<file path="config.mk">
export PLATFORM = ihp-sg13g2
export DESIGN_NAME = dmem_mmio_router
export DESIGN_NICKNAME = d
export VERILOG_FILES = /design/src/rtl/dmem_mmio_router.sv
export SDC_FILE = /design/constraint.sdc
export NUM_CORES = 1
export LEC_CHECK = 0
export CORE_UTILIZATION = 30
export CTS_CLUSTER_SIZE = 7
export DETAILED_ROUTE_END_ITERATION = 7
export DONT_BUFFER_PORTS = 1
export PLACE_DENSITY = 0.48
export SETUP_SLACK_MARGIN = 0.1
export SKIP_LAST_GASP = 1
export SLEW_MARGIN = 20
export SYNTH_ARGS = -nofsm -noshare
export SYNTH_HDL_FRONTEND = slang
export SYNTH_SLANG_ARGS = --single-unit
</file>
<file path="constraint.sdc">
create_clock -name clk -period 5.2 [get_ports clk]
set_input_delay 1.04 -clock clk [delete_from_list [all_inputs] [get_ports clk]]
set_output_delay 1.04 -clock clk [all_outputs]
set_load 0.05 [all_outputs]
</file>
<file path="src/rtl/dmem_mmio_router.sv">
// dmem_mmio_router: routes CPU data-port accesses either straight through to
// the memory system or to a small MMIO register block. The block holds a
// CPU-to-host mailbox FIFO, a read-only host command word and a scratch register.
module dmem_mmio_router #(
  parameter int                    ADDR_WIDTH = 32,
  parameter int                    DATA_WIDTH = 32,
  parameter logic [ADDR_WIDTH-1:0] MMIO_BASE  = 32'hFFFF_0000,
  parameter int                    FIFO_DEPTH = 4
) (
  input  logic                          clk,
  input  logic                          rst,
  // CPU side
  input  logic [ADDR_WIDTH-1:0]         cpu_addr,
  input  logic [DATA_WIDTH-1:0]         cpu_write_data,
  input  logic                          cpu_read,
  input  logic                          cpu_write,
  input  logic [3:0]                    cpu_byte_enable,
  output logic [DATA_WIDTH-1:0]         cpu_read_data,
  output logic                          cpu_ready,
  // Memory side
  output logic [ADDR_WIDTH-1:0]         mem_addr,
  output logic [DATA_WIDTH-1:0]         mem_write_data,
  output logic                          mem_read,
  output logic                          mem_write,
  output logic [3:0]                    mem_byte_enable,
  input  logic [DATA_WIDTH-1:0]         mem_read_data,
  input  logic                          mem_ready,
  // Host side
  output logic [31:0]                   mbox_data,
  output logic                          mbox_valid,
  input  logic                          mbox_pop,
  output logic [$clog2(FIFO_DEPTH):0]   mbox_count,
  input  logic [31:0]                   host_cmd,
  output logic                          mmio_error
);

  localparam int PTR_W = $clog2(FIFO_DEPTH);
  localparam int CNT_W = PTR_W + 1;

  localparam logic [0:0] ST_IDLE = 1'b0;
  localparam logic [0:0] ST_RESP = 1'b1;

  localparam logic [1:0] REG_MBOX_TX     = 2'd0;
  localparam logic [1:0] REG_MBOX_STATUS = 2'd1;
  localparam logic [1:0] REG_HOST_CMD    = 2'd2;
  localparam logic [1:0] REG_SCRATCH     = 2'd3;

  logic [0:0]            state;
  logic [DATA_WIDTH-1:0] rdata_q;
  logic [DATA_WIDTH-1:0] rdata_next;
  logic [31:0]           scratch;
  logic                  overflow;

  logic [31:0]           fifo_mem [FIFO_DEPTH];
  logic [PTR_W-1:0]      rd_ptr;
  logic [PTR_W-1:0]      wr_ptr;
  logic [CNT_W-1:0]      count;

  // Address decode
  logic                  is_mmio;
  logic [ADDR_WIDTH-1:0] mmio_off;
  logic                  mmio_mapped;
  logic [1:0]            reg_sel;
  logic                  mmio_req;
  logic                  mmio_is_wr;

  assign is_mmio     = cpu_addr >= MMIO_BASE;
  assign mmio_off    = cpu_addr - MMIO_BASE;
  assign mmio_mapped = mmio_off < ADDR_WIDTH'(16);
  assign reg_sel     = mmio_off[3:2];
  // Decode only happens in IDLE so a held request causes one side effect.
  assign mmio_req    = is_mmio && (cpu_read || cpu_write) && (state == ST_IDLE);
  assign mmio_is_wr  = cpu_write;  // write wins when both strobes are high

  // Register side-effect strobes
  logic fifo_full, fifo_empty;
  logic push, push_ok, pop_ok, overflow_set, status_rd, scratch_wr;

  assign fifo_full    = count == CNT_W'(FIFO_DEPTH);
  assign fifo_empty   = count == '0;
  assign push         = mmio_req && mmio_mapped && mmio_is_wr && (reg_sel == REG_MBOX_TX);
  assign push_ok      = push && (!fifo_full || mbox_pop);
  assign pop_ok       = mbox_pop && !fifo_empty;
  assign overflow_set = push && fifo_full && !mbox_pop;
  assign status_rd    = mmio_req && mmio_mapped && !mmio_is_wr && (reg_sel == REG_MBOX_STATUS);
  assign scratch_wr   = mmio_req && mmio_mapped && mmio_is_wr && (reg_sel == REG_SCRATCH);

  // Memory path is forwarded unchanged; only the strobes are gated in the MMIO window.
  assign mem_addr        = cpu_addr;
  assign mem_write_data  = cpu_write_data;
  assign mem_byte_enable = cpu_byte_enable;
  assign mem_read        = cpu_read  && !is_mmio;
  assign mem_write       = cpu_write && !is_mmio;

  assign cpu_ready     = is_mmio ? (state == ST_RESP) : mem_ready;
  assign cpu_read_data = is_mmio ? rdata_q : mem_read_data;

  assign mbox_count = count;
  assign mbox_valid = !fifo_empty;
  assign mbox_data  = fifo_mem[rd_ptr];

  // Select the register value a load would return this cycle.
  always_comb begin
    // NOTE: default first so every path assigns rdata_next and no latch is inferred.
    rdata_next = '0;
    if (mmio_mapped && !mmio_is_wr) begin
      case (reg_sel)
        REG_MBOX_TX:     rdata_next = DATA_WIDTH'(count);
        REG_MBOX_STATUS: rdata_next = DATA_WIDTH'({overflow, fifo_full, fifo_empty});
        REG_HOST_CMD:    rdata_next = host_cmd;
        REG_SCRATCH:     rdata_next = scratch;
        default:         rdata_next = '0;
      endcase
    end
  end

  // Two-state access FSM: decode and latch in IDLE, respond in RESP.
  always_ff @(posedge clk or posedge rst) begin
    if (rst) begin
      // NOTE: sequential state uses non-blocking assignments so every flop samples pre-edge values.
      state      <= ST_IDLE;
      rdata_q    <= '0;
      mmio_error <= 1'b0;
    end else begin
      mmio_error <= mmio_req && !mmio_mapped;
      case (state)
        ST_IDLE: if (mmio_req) begin
          state   <= ST_RESP;
          rdata_q <= rdata_next;
        end
        default: state <= ST_IDLE;
      endcase
    end
  end

  // Mailbox FIFO storage, pointers and occupancy.
  always_ff @(posedge clk or posedge rst) begin
    if (rst) begin
      // NOTE: the storage is reset too, because the head entry drives mbox_data and must read 0 after reset.
      for (int i = 0; i < FIFO_DEPTH; i++) fifo_mem[i] <= '0;
      rd_ptr <= '0;
      wr_ptr <= '0;
      count  <= '0;
    end else begin
      if (push_ok) begin
        fifo_mem[wr_ptr] <= cpu_write_data[31:0];
        wr_ptr           <= wr_ptr + 1'b1;
      end
      if (pop_ok) rd_ptr <= rd_ptr + 1'b1;
      case ({push_ok, pop_ok})
        2'b10:   count <= count + 1'b1;
        2'b01:   count <= count - 1'b1;
        default: count <= count;
      endcase
    end
  end

  // Sticky overflow flag, cleared by a status read.
  always_ff @(posedge clk or posedge rst) begin
    if (rst)               overflow <= 1'b0;
    else if (overflow_set) overflow <= 1'b1;
    else if (status_rd)    overflow <= 1'b0;
  end

  // Scratch register with per-byte write enables.
  always_ff @(posedge clk or posedge rst) begin
    if (rst) begin
      scratch <= '0;
    end else if (scratch_wr) begin
      for (int b = 0; b < 4; b++)
        if (cpu_byte_enable[b]) scratch[8*b +: 8] <= cpu_write_data[8*b +: 8];
    end
  end

endmodule

</file>
Word-level counts from Yosys, hierarchy flattened
Cells that the tools add are included.

Logic and storage cells: 83. Output and inout port bits: 140. Bits in registers: 202. Bits of input ports: 138.

$lt $le $gt $ge: 5. Equal/unequal tests: 6. Reduce and logical (&&, ||, !) cells: 34. Bitwise logic cells: 3. Mux-type cells: 15. Add/subtract/negate cells: 5.

Operator list (number): two-way mux 32 bit (5); bitwise mux 128 bit (1); case mux 32 bit (4 select lines) (1); binary-select mux 32 bit (select 2 bit) (1); demux 32 bit (select 2 bit) (1); greater-or-equal comparator 32 bit (second input constant) (1); < comparator 32 x 5 -> 1 bit (second input constant) (1); subtractor 32 bit (second input constant) (1); logical AND 1 bit (17); AND reduction 2 bit (5); equality test 2 bit (second input constant) (3); greater-or-equal comparator 3 bit (second input constant) (2); logical NOT 1 bit (6); inverter 2 -> 3 bit (2); case mux 3 bit (2 select lines) (1); two-way mux 1 bit (5); adder 2 x 1 -> 2 bit (second input constant) (2); equality test 2 x 1 -> 1 bit (second input constant) (2); nonzero test 2 bit (2); adder 3 x 1 -> 3 bit (second input constant) (1); equality test 3 bit (second input constant) (1); logical NOT 3 bit (1); < comparator 3 x 1 -> 1 bit (second input constant) (1); subtractor 3 x 1 -> 3 bit (second input constant) (1); 3 further kinds (4).

Logic depth before layout (Yosys ltp)
Gate-level depths: netlist (run 1).

Word-level depth: 9. Depth in mapped cells: 10. Depth with buffers taken out: 6.

Worst setup path before layout (run 1)
Ideal clock, no wire load.

Kind: input to output. Start: input cpu_addr[18]. End: output cpu_ready. Data required time: 4.160 ns. Data arrival time: 2.236 ns. Path slack: 1.924 ns. Cell stages on the path: 7. Path buffers: 2. Cells stage by stage: nand4_1 -> nor3_2 -> nor2b_1 -> buf_1 -> buf_1 -> nor2_1 -> a21oi_1.

Cells in the longest elaborated chain, start to end: 2.

Ends and longest elaborated chain: from (decl) (RTL line 13) `input logic [ADDR_WIDTH-1:0] cpu_addr,`; greater-or-equal comparator 32 bit (RTL line 67) `assign is_mmio = cpu_addr >= MMIO_BASE;`; two-way mux 1 bit (RTL line 95) `assign cpu_ready = is_mmio ? (state == ST_RESP) : mem_ready;`; to (decl) (RTL line 19) `output logic cpu_ready,`.

Every way passes these cells.

Worst setup path in the final report (run 1)
Start: input cpu_addr[18]. End: output cpu_read_data[17].

Cells in the longest elaborated chain, start to end: 2.

Ends and longest elaborated chain: greater-or-equal comparator 32 bit (RTL line 67); two-way mux 32 bit (RTL line 96) `assign cpu_read_data = is_mmio ? rdata_q : mem_read_data;`; to (decl) (RTL line 18) `output logic [DATA_WIDTH-1:0] cpu_read_data,`.

Every way passes these cells.

==> impl_metrics.env, run 1 <==
export IMPL_drc=0
export IMPL_critPathMaxFanout=8
export IMPL_firstDrtPassIters=4
export IMPL_finalNonFillerCells=751
export IMPL_cp_start_kind="input pin"
export IMPL_pwr_density_cell_nw_per_um2=204
export IMPL_core_um2=57600
export IMPL_rows=63
export IMPL_synth_common_cells="202 x dfrbpq_1, 192 x mux2_1, 100 x buf_1"
export IMPL_cts_reportedPaths_clkPinSlew_ps=20
export IMPL_clockBufferDepth=3
export IMPL_syn_area_um2=17600
export IMPL_grt_usage_pct=6.56
export IMPL_fin_nets=887
export IMPL_root_buffer="buf_8"
export IMPL_ir_drop_v=0.00191
export IMPL_start_util_pct=30.6
export IMPL_drive_above_1_share_pct=6.39
export IMPL_ys_types=31
export IMPL_hold_path_depth=2
export IMPL_grt_max_degree=66
export IMPL_ys_flop_type="dfrbpq_1"
export IMPL_cts_setup_buffers=0
export IMPL_avgSynthCellArea_um2=23.5
export IMPL_antenna_found_initial=0
export IMPL_finalCritPeriodShare_pct=71.4
export IMPL_power_leakage_nw=2540
export IMPL_dp_cells=709
export IMPL_finalCriticalPeriod_ps=3710
export IMPL_setup_tns_ps=0
export IMPL_synth_fp_nets=889
export IMPL_ctsHoldBuffers=0
export IMPL_routedWlPerCell_um=52.1
export IMPL_synth_xor_area_share_pct=0.330
export IMPL_cts_inserted_buffers=38
export IMPL_stdcell_area_um2=18800
export IMPL_rsz0062_at_grt="false"
export IMPL_gp_congestion=0.536
export IMPL_worstSkewPairLatency_ps=290
export IMPL_synth_simple_area_share_pct=6.11
export IMPL_skew_ps=8.70
export IMPL_nWellTaps=0
export IMPL_n_antenna_cell=0
export IMPL_synth_compound_area_share_pct=3.61
export IMPL_cts_tree="done"
export IMPL_drt_iter0_drc=268
export IMPL_worstPathRequired_ps=4160
export IMPL_route_vias_total=5752
export IMPL_drv_cap=0
export IMPL_synth_top_area_share_pct=56.2
export IMPL_avgViaCountPerCell=7.66
export IMPL_setup_worst_path_end_class="output port"
export IMPL_worstPathArrival_ps=2670
export IMPL_synth_top_cell_by_area="dfrbpq_1"
export IMPL_ant_nets=0
export IMPL_fillCellCount=3593
export IMPL_ios=278
export IMPL_grt_pass1_wl_um=55800
export IMPL_totalWireLength_um=39100
export IMPL_report_final_hold_viol_count=0
export IMPL_yosysWarnings=1
export IMPL_dpl_hpwl_um=30100
export IMPL_utilization_pct=32.6
export IMPL_synth_mux_area_share_pct=27.3
export IMPL_hold_class="reg2reg"
export IMPL_fmax_ghz=0.269
export IMPL_numClockSinks=202
export IMPL_synth_comb_area_leader="multiplexers"
export IMPL_ys_ff_latch=202
export IMPL_setup_worst_path_class="in2out"
export IMPL_seq_area_frac_synth_pct=56.2
export IMPL_grt_ovfl_total=0
export IMPL_die_area_um2=76900
export IMPL_ctsHtreeMaxLevel=3
export IMPL_slew_viol_final=0
export IMPL_r2r_cells=7
export IMPL_yosys_top_cells_area="dfrbpq_1 56%, mux2_1 20%, mux4_1 7.6%"
export IMPL_numPortBuffers=0
export IMPL_post_cts_resized=0
export IMPL_tightest_slew_ps=712
export IMPL_status="finished clean"
export IMPL_die_h_um=277
export IMPL_grt_pass1_vias=6355
export IMPL_area_growth_pct=6.61
export IMPL_drv_fanout=0
export IMPL_die_x_um=277
export IMPL_r2r_setup_slack_ps=3000
export IMPL_yosys_cell_count_top_type="dfrbpq_1"
export IMPL_slew_headroom_pct=71.6
export IMPL_finalSetupViolCount=0
export IMPL_place_area_um2=17100
export IMPL_postSynthCellCount=751
per-stage QoR:
| step | setup slack, ps | power [mW] | hold slack [ps] |
|---|---|---|---|
| floorplan | 528 | 2.38 | 263 |
| global placement | 1490 | 2.33 | 273 |
| detailed placement | 1430 | 2.33 | 280 |
| CTS | 1410 | 3.84 | 286 |
| global route | 1290 | 3.91 | 302 |
| finish | 1490 | 3.83 | 279 |
final timing paths:
kind | from | endpoint
worst max-delay path | cpu_addr[18] | cpu_read_data[17]
worst min-delay path | rdata_q[25] | rdata_q[25]
worst max register to register | state | fifo_mem[88]
worst min register to register | rdata_q[25] | rdata_q[25]
max in group asynchronous | rst | rdata_q[16]
min in group asynchronous | rst | scratch[30]
area by class of cell:
cell class	count	area (um2)	share of cell area, %
multi-input cells	418	6590	35.1
flip-flops and latches	202	9900	52.7
inverters	12	65.3	0.348
repair buffers	77	562	2.99
clock buffers	41	1660	8.86
clock inverters	1	5.44	0.0290
cell families after synthesis:
family / count (synthesis)
muxes: 227
and+or+nand+nor: 119
DFF: 202
AOI/OAI and AO/OA: 68
xor gates and xnor gates: 4
buffers and inverters: 131
worst max-delay path: stages:
cell and delay (ps):
nand4_1 230, nor3_2 150, nor2b_1 160, buf_1 220
buf_1 280, buf_1 260, mux2_1 340
power by group:
part | switching, mW | internal, mW
Combinational | 0.0835 | 0.114
Clock | 0.498 | 1.02
Sequential | 0.00427 | 2.11
placed cells by master, fill, tap and decap left out, drive strengths merged:
cell,count
inv,13
or3,3
nor3,9
buf,118
nor2b,32
mux4,35
or4,1
a21o,1
nor2,12
dfrbpq,202
nand3,5
nand3b,3
nand4,5
o21ai,31
nand2,38
or2,1
nor4,4
a21oi,31
and2,4
xor2,1
xnor2,3
a22oi,3
mux2,192
nand2b,1
a221oi,2
and3,1
sequential cells by signal (all words and copies together), names as in the netlist, 2 cells and up:
name and cells:
scratch 32, fifo_mem 128, wr_ptr 2, rd_ptr 2, rdata_q 32, mbox_count 3
metal layers:
metal   vias up  global-route usage [%]  wire length [um]
Metal1     2812                       -                 -
Metal4        6                   0.190               343
Metal2     2870                    15.4             20300
Metal5        -                       0                22
Metal3       64                    11.0             18400
Power figures use the tool's default switching activity.
==> inputs of run 2 (changes only) <==
clock period = 3.8 ns   (was 5.2 ns; I/O delays follow)
==> impl_metrics.env, run 2 (synthesized netlist as in run 1, its figures left out) <==
export IMPL_worstPathRequired_ps=3040
export IMPL_cp_start_kind="input pin"
export IMPL_status="finished clean"
export IMPL_power_leakage_nw=2550
export IMPL_r2r_setup_slack_ps=1830
export IMPL_root_buffer="buf_8"
export IMPL_grt_usage_pct=6.54
export IMPL_critPathMaxFanout=8
export IMPL_report_final_hold_viol_count=0
export IMPL_setup_worst_path_end_class="output port"
export IMPL_drv_fanout=0
export IMPL_gp_congestion=0.502
export IMPL_grt_ovfl_total=0
export IMPL_ios=278
export IMPL_worstSkewPairLatency_ps=290
export IMPL_rsz0062_at_grt="false"
export IMPL_die_area_um2=76900
export IMPL_ctsHtreeMaxLevel=3
export IMPL_die_h_um=277
export IMPL_drc=0
export IMPL_area_growth_pct=6.89
export IMPL_fin_nets=891
export IMPL_clockBufferDepth=3
export IMPL_avgViaCountPerCell=7.46
export IMPL_tightest_slew_ps=512
export IMPL_slew_viol_final=0
export IMPL_cts_setup_buffers=0
export IMPL_grt_pass1_vias=6308
export IMPL_regArea_um2=9900
export IMPL_rows=63
export IMPL_totalWireLength_um=38700
export IMPL_fillCellCount=3540
export IMPL_setup_tns_ps=0
export IMPL_grt_pass1_wl_um=55300
export IMPL_ctsHoldBuffers=0
export IMPL_crit_family="simple AND/OR/NAND/NOR gates"
export IMPL_ir_drop_v=0.00800
export IMPL_grt_max_degree=66
export IMPL_dp_cells=713
export IMPL_worstPathArrival_ps=2310
export IMPL_routedWlPerCell_um=51.3
export IMPL_finalSetupViolCount=0
export IMPL_reg2reg_from="state"
export IMPL_cts_tree="done"
export IMPL_r2r_cells=7
export IMPL_finalNonFillerCells=755
export IMPL_n_antenna_cell=0
export IMPL_drv_cap=0
export IMPL_path_depth=6
export IMPL_numPortBuffers=0
export IMPL_crit_path_start="cpu_addr[18]"
export IMPL_numClockSinks=202
export IMPL_max_stage_delay_ps=340
export IMPL_fmax_ghz=0.326
export IMPL_path_buf_inv=2
export IMPL_core_um2=57600
export IMPL_r2r_end="fifo_mem[27]"
export IMPL_antenna_found_initial=0
export IMPL_place_area_um2=17200
export IMPL_stdcell_area_um2=18800
export IMPL_cts_reportedPaths_clkPinSlew_ps=20
export IMPL_start_util_pct=30.6
export IMPL_path_cells="nand4_1, nor3_2, nor2b_1, buf_2, buf_1, mux2_1"
export IMPL_drive_above_1_share_pct=7.42
export IMPL_hold_worst_slack_ps=281
export IMPL_drt_iter0_drc=247
export IMPL_regMostFlops="fifo_mem"
export IMPL_reg_top3="fifo_mem (128), rdata_q (32), scratch (32)"
export IMPL_cp_endpoint="cpu_read_data[25]"
export IMPL_die_x_um=277
export IMPL_post_cts_resized=0
export IMPL_finalCriticalPeriod_ps=3070
export IMPL_pwr_density_cell_nw_per_um2=278
export IMPL_finalCritPeriodShare_pct=80.7
export IMPL_cts_inserted_buffers=38
export IMPL_final_cell_mix="202 x dfrbpq_1, 192 x mux2_1, 72 x buf_1, 38 x nand2_1, 35 x mux4_1"
export IMPL_nWellTaps=0
export IMPL_hold_class="reg2reg"
export IMPL_crit_slowest_cell="mux2_1"
export IMPL_setup_worst_path_class="in2out"
export IMPL_ant_nets=0
export IMPL_skew_ps=6.49
export IMPL_slew_headroom_pct=79.6
export IMPL_route_vias_total=5633
export IMPL_largest_reg_flops=128
export IMPL_multi_input_area_um2=6590
export IMPL_final_common_cell="dfrbpq_1"
export IMPL_firstDrtPassIters=4
export IMPL_dpl_hpwl_um=29600
-- run 2: changes by cell type in the layout (fill, tap and decap cells not counted) --
cell / before / now
buf_1: 75 / 72
buf_4: 0 / 1
inv_2: 0 / 1
buf_2: 2 / 8
inv_1: 13 / 12
-- run 2: worst min-delay path: cells and delay by family (launching register included) --
| family | cells | cell delay [ps] |
|---|---|---|
| DFF | 1 | 170 |
| and+or+nand+nor | 1 | 40 |
| AOI/OAI and AO/OA | 1 | 40 |
-- run 2: worst min path at each step --
stage	startpoint	endpoint	slack, ps	cells after the start
2_1_floorplan	rdata_q[10]	rdata_q[10]	260	2
3_3_place_gp	rdata_q[11]	rdata_q[11]	270	2
3_5_place_dp	rdata_q[13]	rdata_q[13]	280	2
4_1_cts	rdata_q[13]	rdata_q[13]	280	2
5_1_grt	rdata_q[14]	rdata_q[14]	310	2
6_report	rdata_q[13]	rdata_q[13]	280	2
-- run 2: through the flow --
step / utilization [%] / power, mW / worst slack (ps)
final: 32.7 / 5.23 / 734
after global routing: 32.7 / 5.35 / 577
after CTS: 32.7 / 5.26 / 707
after detailed placement: 29.8 / 3.19 / 711
after global placement: 29.8 / 3.18 / 785
after floorplan: - / 3.24 / 1080
-- run 2: power breakdown --
group	switching, mW	internal [mW]	total (mW)
Clock	0.673	1.39	2.07
Sequential	0.00586	2.88	2.89
Combinational	0.115	0.156	0.271
-- run 2: layout make-up --
class                   instances  area share (%)
clock buffers                  41            8.84
inverters                      12           0.357
flip-flops and latches        202            52.6
clock inverters                 1          0.0289
repair buffers                 81            3.24
multi-input cells             418            35.0
-- run 2: metal layers --
metal	wire length (um)	global-route usage, %
Metal4	335	0.134
Metal2	19800	15.3
Metal3	18600	11.1
Metal5	0	0
==> inputs of run 3 (changes only) <==
ABC_AREA = 1   (was default)
PLACE_DENSITY = 0.49   (was 0.48)
clock period = 2.49 ns   (was 3.8 ns; I/O delays follow)
==> impl_metrics.env, run 3 <==
export IMPL_core_um2=64700
export IMPL_die_x_um=291
export IMPL_hold_class="reg2reg"
export IMPL_route_vias_total=8368
export IMPL_fmax_ghz=0.459
export IMPL_tightest_slew_ps=478
export IMPL_synth_common_cells="323 x nand2_1, 202 x dfrbpq_1, 109 x buf_1"
export IMPL_clockBufferDepth=3
export IMPL_grt_pass1_vias=8887
export IMPL_final_cell_mix="323 x nand2_1, 202 x dfrbpq_1, 159 x buf_1, 105 x nand2_2, 98 x a21oi_1"
export IMPL_drv_fanout=0
export IMPL_regMostFlops="fifo_mem"
export IMPL_seq_area_frac_synth_pct=50.4
export IMPL_dpl_hpwl_um=37100
export IMPL_setup_worst_path_end_class="output port"
export IMPL_root_buffer="buf_8"
export IMPL_start_util_pct=30.4
export IMPL_setup_tns_ps=0
export IMPL_utilization_pct=33.3
export IMPL_drv_cap=0
export IMPL_stdcell_area_um2=21500
export IMPL_p_seq_share_pct=45.2
export IMPL_yosys_cell_count_top_type="nand2_1"
export IMPL_synth_top_area_share_pct=50.4
export IMPL_power_mw=9.67
export IMPL_final_common_cell="nand2_1"
export IMPL_setup_worst_path_class="reg2out"
export IMPL_largest_reg_flops=128
export IMPL_skew_ps=5.74
export IMPL_finalCriticalPeriod_ps=2180
export IMPL_antenna_found_initial=0
export IMPL_n_antenna_cell=0
export IMPL_report_final_hold_viol_count=0
export IMPL_fillCellCount=4216
export IMPL_reg_top3="fifo_mem (128), rdata_q (32), scratch (32)"
export IMPL_path_cells="buf_1, buf_1, buf_2, buf_1, a21oi_1, a22oi_1, buf_2"
export IMPL_worstPathRequired_ps=1990
export IMPL_firstDrtPassIters=4
export IMPL_ys_ff_latch=202
export IMPL_numClockSinks=202
export IMPL_p_sw_mw=2.53
export IMPL_worst_slack_ps=310
export IMPL_grt_max_degree=9
export IMPL_finalNonFillerCells=1348
export IMPL_ios=278
export IMPL_routedWlPerCell_um=35.1
export IMPL_crit_slowest_cell="dfrbpq_1"
export IMPL_drive_above_1_share_pct=15.9
export IMPL_totalWireLength_um=47300
export IMPL_finalSetupViolCount=0
export IMPL_dp_slack_ps=345
export IMPL_r2r_end="fifo_mem[107]"
export IMPL_hold_path_startpoint="fifo_mem[104]"
export IMPL_ir_drop_v=0.00964
export IMPL_cp_start_kind="flip-flop"
export IMPL_drt_iter0_drc=329
export IMPL_power_leakage_nw=2810
export IMPL_dp_cells=1306
export IMPL_comb_power_share_pct=21.9
export IMPL_gp_congestion=0.521
export IMPL_max_stage_delay_ps=280
export IMPL_reg2reg_from="mbox_count[1]"
export IMPL_clock_power_share_pct=32.9
export IMPL_r2r_cells=8
export IMPL_ant_nets=0
export IMPL_synth_top_cell_by_area="dfrbpq_1"
export IMPL_yosys_top_cells_area="dfrbpq_1 50%, nand2_1 12%, nand2_2 5.8%"
export IMPL_cpMostUsedCell="buf_1"
export IMPL_grt_ovfl_total=0
export IMPL_drc=0
export IMPL_cts_tree="done"
export IMPL_numPortBuffers=0
export IMPL_hold_end="fifo_mem[104]"
export IMPL_die_h_um=291
export IMPL_r2r_setup_slack_ps=570
export IMPL_synth_fp_nets=1380
export IMPL_slew_headroom_pct=80.9
export IMPL_rsz0062_at_grt="false"
export IMPL_ctsHoldBuffers=0
export IMPL_worstPathArrival_ps=1680
export IMPL_cts_inserted_buffers=38
export IMPL_area_growth_pct=9.50
export IMPL_die_area_um2=84600
export IMPL_nWellTaps=0
export IMPL_worstSkewPairLatency_ps=290
export IMPL_grt_usage_pct=7.26
export IMPL_status="finished clean"
export IMPL_pwr_density_cell_nw_per_um2=449
export IMPL_multi_input_area_um2=7460
export IMPL_avgSynthCellArea_um2=15.8
export IMPL_ys_types=28
export IMPL_slew_viol_final=0
export IMPL_yosysWarnings=1
export IMPL_ctsHtreeMaxLevel=3
export IMPL_swShare_pct=26.2
export IMPL_critPathMaxFanout=8
export IMPL_hold_worst_slack_ps=290
export IMPL_rows=67
export IMPL_avgViaCountPerCell=6.21
export IMPL_ys_flop_type="dfrbpq_1"
export IMPL_cts_reportedPaths_clkPinSlew_ps=20
export IMPL_postSynthCellCount=1242
export IMPL_finalCritPeriodShare_pct=87.5
export IMPL_syn_area_um2=19700
export IMPL_hold_path_depth=2
export IMPL_regArea_um2=9900
export IMPL_internal_power_mw=7.13
export IMPL_place_area_um2=19800
export IMPL_grt_pass1_wl_um=69200
export IMPL_fin_nets=1484
run 3: cell types whose count changed after synthesis, sizes merged, moves of 35 or more:
cell | previous run | this run
o21ai | 31 | 66
mux2 | 192 | 32
mux4 | 35 | 0
a22oi | 3 | 63
nand2 | 38 | 428
a21oi | 31 | 99
nor2 | 12 | 56
inv | 12 | 83
run 3: cells by family (layout without fill, tap and decap cells):
group | count (synthesis) | after routing | synth area share (%)
simple gates | 542 | 542 | 23.4
buf+inv | 231 | 337 | 11.7
compound gates | 228 | 228 | 11.1
flops | 202 | 202 | 50.4
mux | 32 | 32 | 2.95
xor+xnor | 7 | 7 | 0.517
run 3: area by class of cell:
| type | instances | share of cell area, % |
|---|---|---|
| Sequential cell | 202 | 46.0 |
| Inverter | 83 | 2.30 |
| Clock inverter | 1 | 0.0253 |
| Clock buffer | 41 | 7.73 |
| Timing Repair Buffer | 212 | 9.29 |
| Multi-Input combinational cell | 809 | 34.7 |
run 3: timing repair:
| action | in CTS | in global routing |
|---|---|---|
| endpoints found under the setup margin | 0 | 1 |
| setup buffers | 0 | 0 |
| gates resized for setup | 0 | 1 |
run 3: worst max path at each step:
stage                 start           endpoint  slack, ps  depth (start not counted)
2_1_floorplan  cpu_addr[21]  cpu_read_data[15]        510                          9
3_3_place_gp    cpu_addr[8]      fifo_mem[107]        360                         12
3_5_place_dp    cpu_addr[9]      fifo_mem[107]        340                         13
4_1_cts           rd_ptr[0]      mbox_data[25]        220                          7
5_1_grt           rd_ptr[0]      mbox_data[21]        170                          7
6_report          rd_ptr[0]      mbox_data[25]        310                          7
run 3: power by group through the flow:
stage	clock network (mW)	logic (mW)	registers, mW
after CTS	3.21	2.17	4.37
after floorplan	0	1.33	4.40
final	3.18	2.12	4.37
after detailed placement	0	2.16	4.40
after global placement	0	2.17	4.40
after global routing	3.34	2.30	4.37
run 3: worst max-delay path, delay by kind of cell (launching register included):
family,cells,cell delay (ps)
AOI/OAI and AO/OA,2,230
buffers and inverters,5,900
DFF,1,280
run 3: layer usage:
| layer | wire length [um] | global-route usage, % | vias up |
|---|---|---|---|
| Metal4 | 792 | 0.0962 | 2 |
| Metal1 | - | - | 4335 |
| Metal2 | 22800 | 16.3 | 3917 |
| Metal3 | 23700 | 12.9 | 114 |
| Metal5 | 4 | 0 | - |
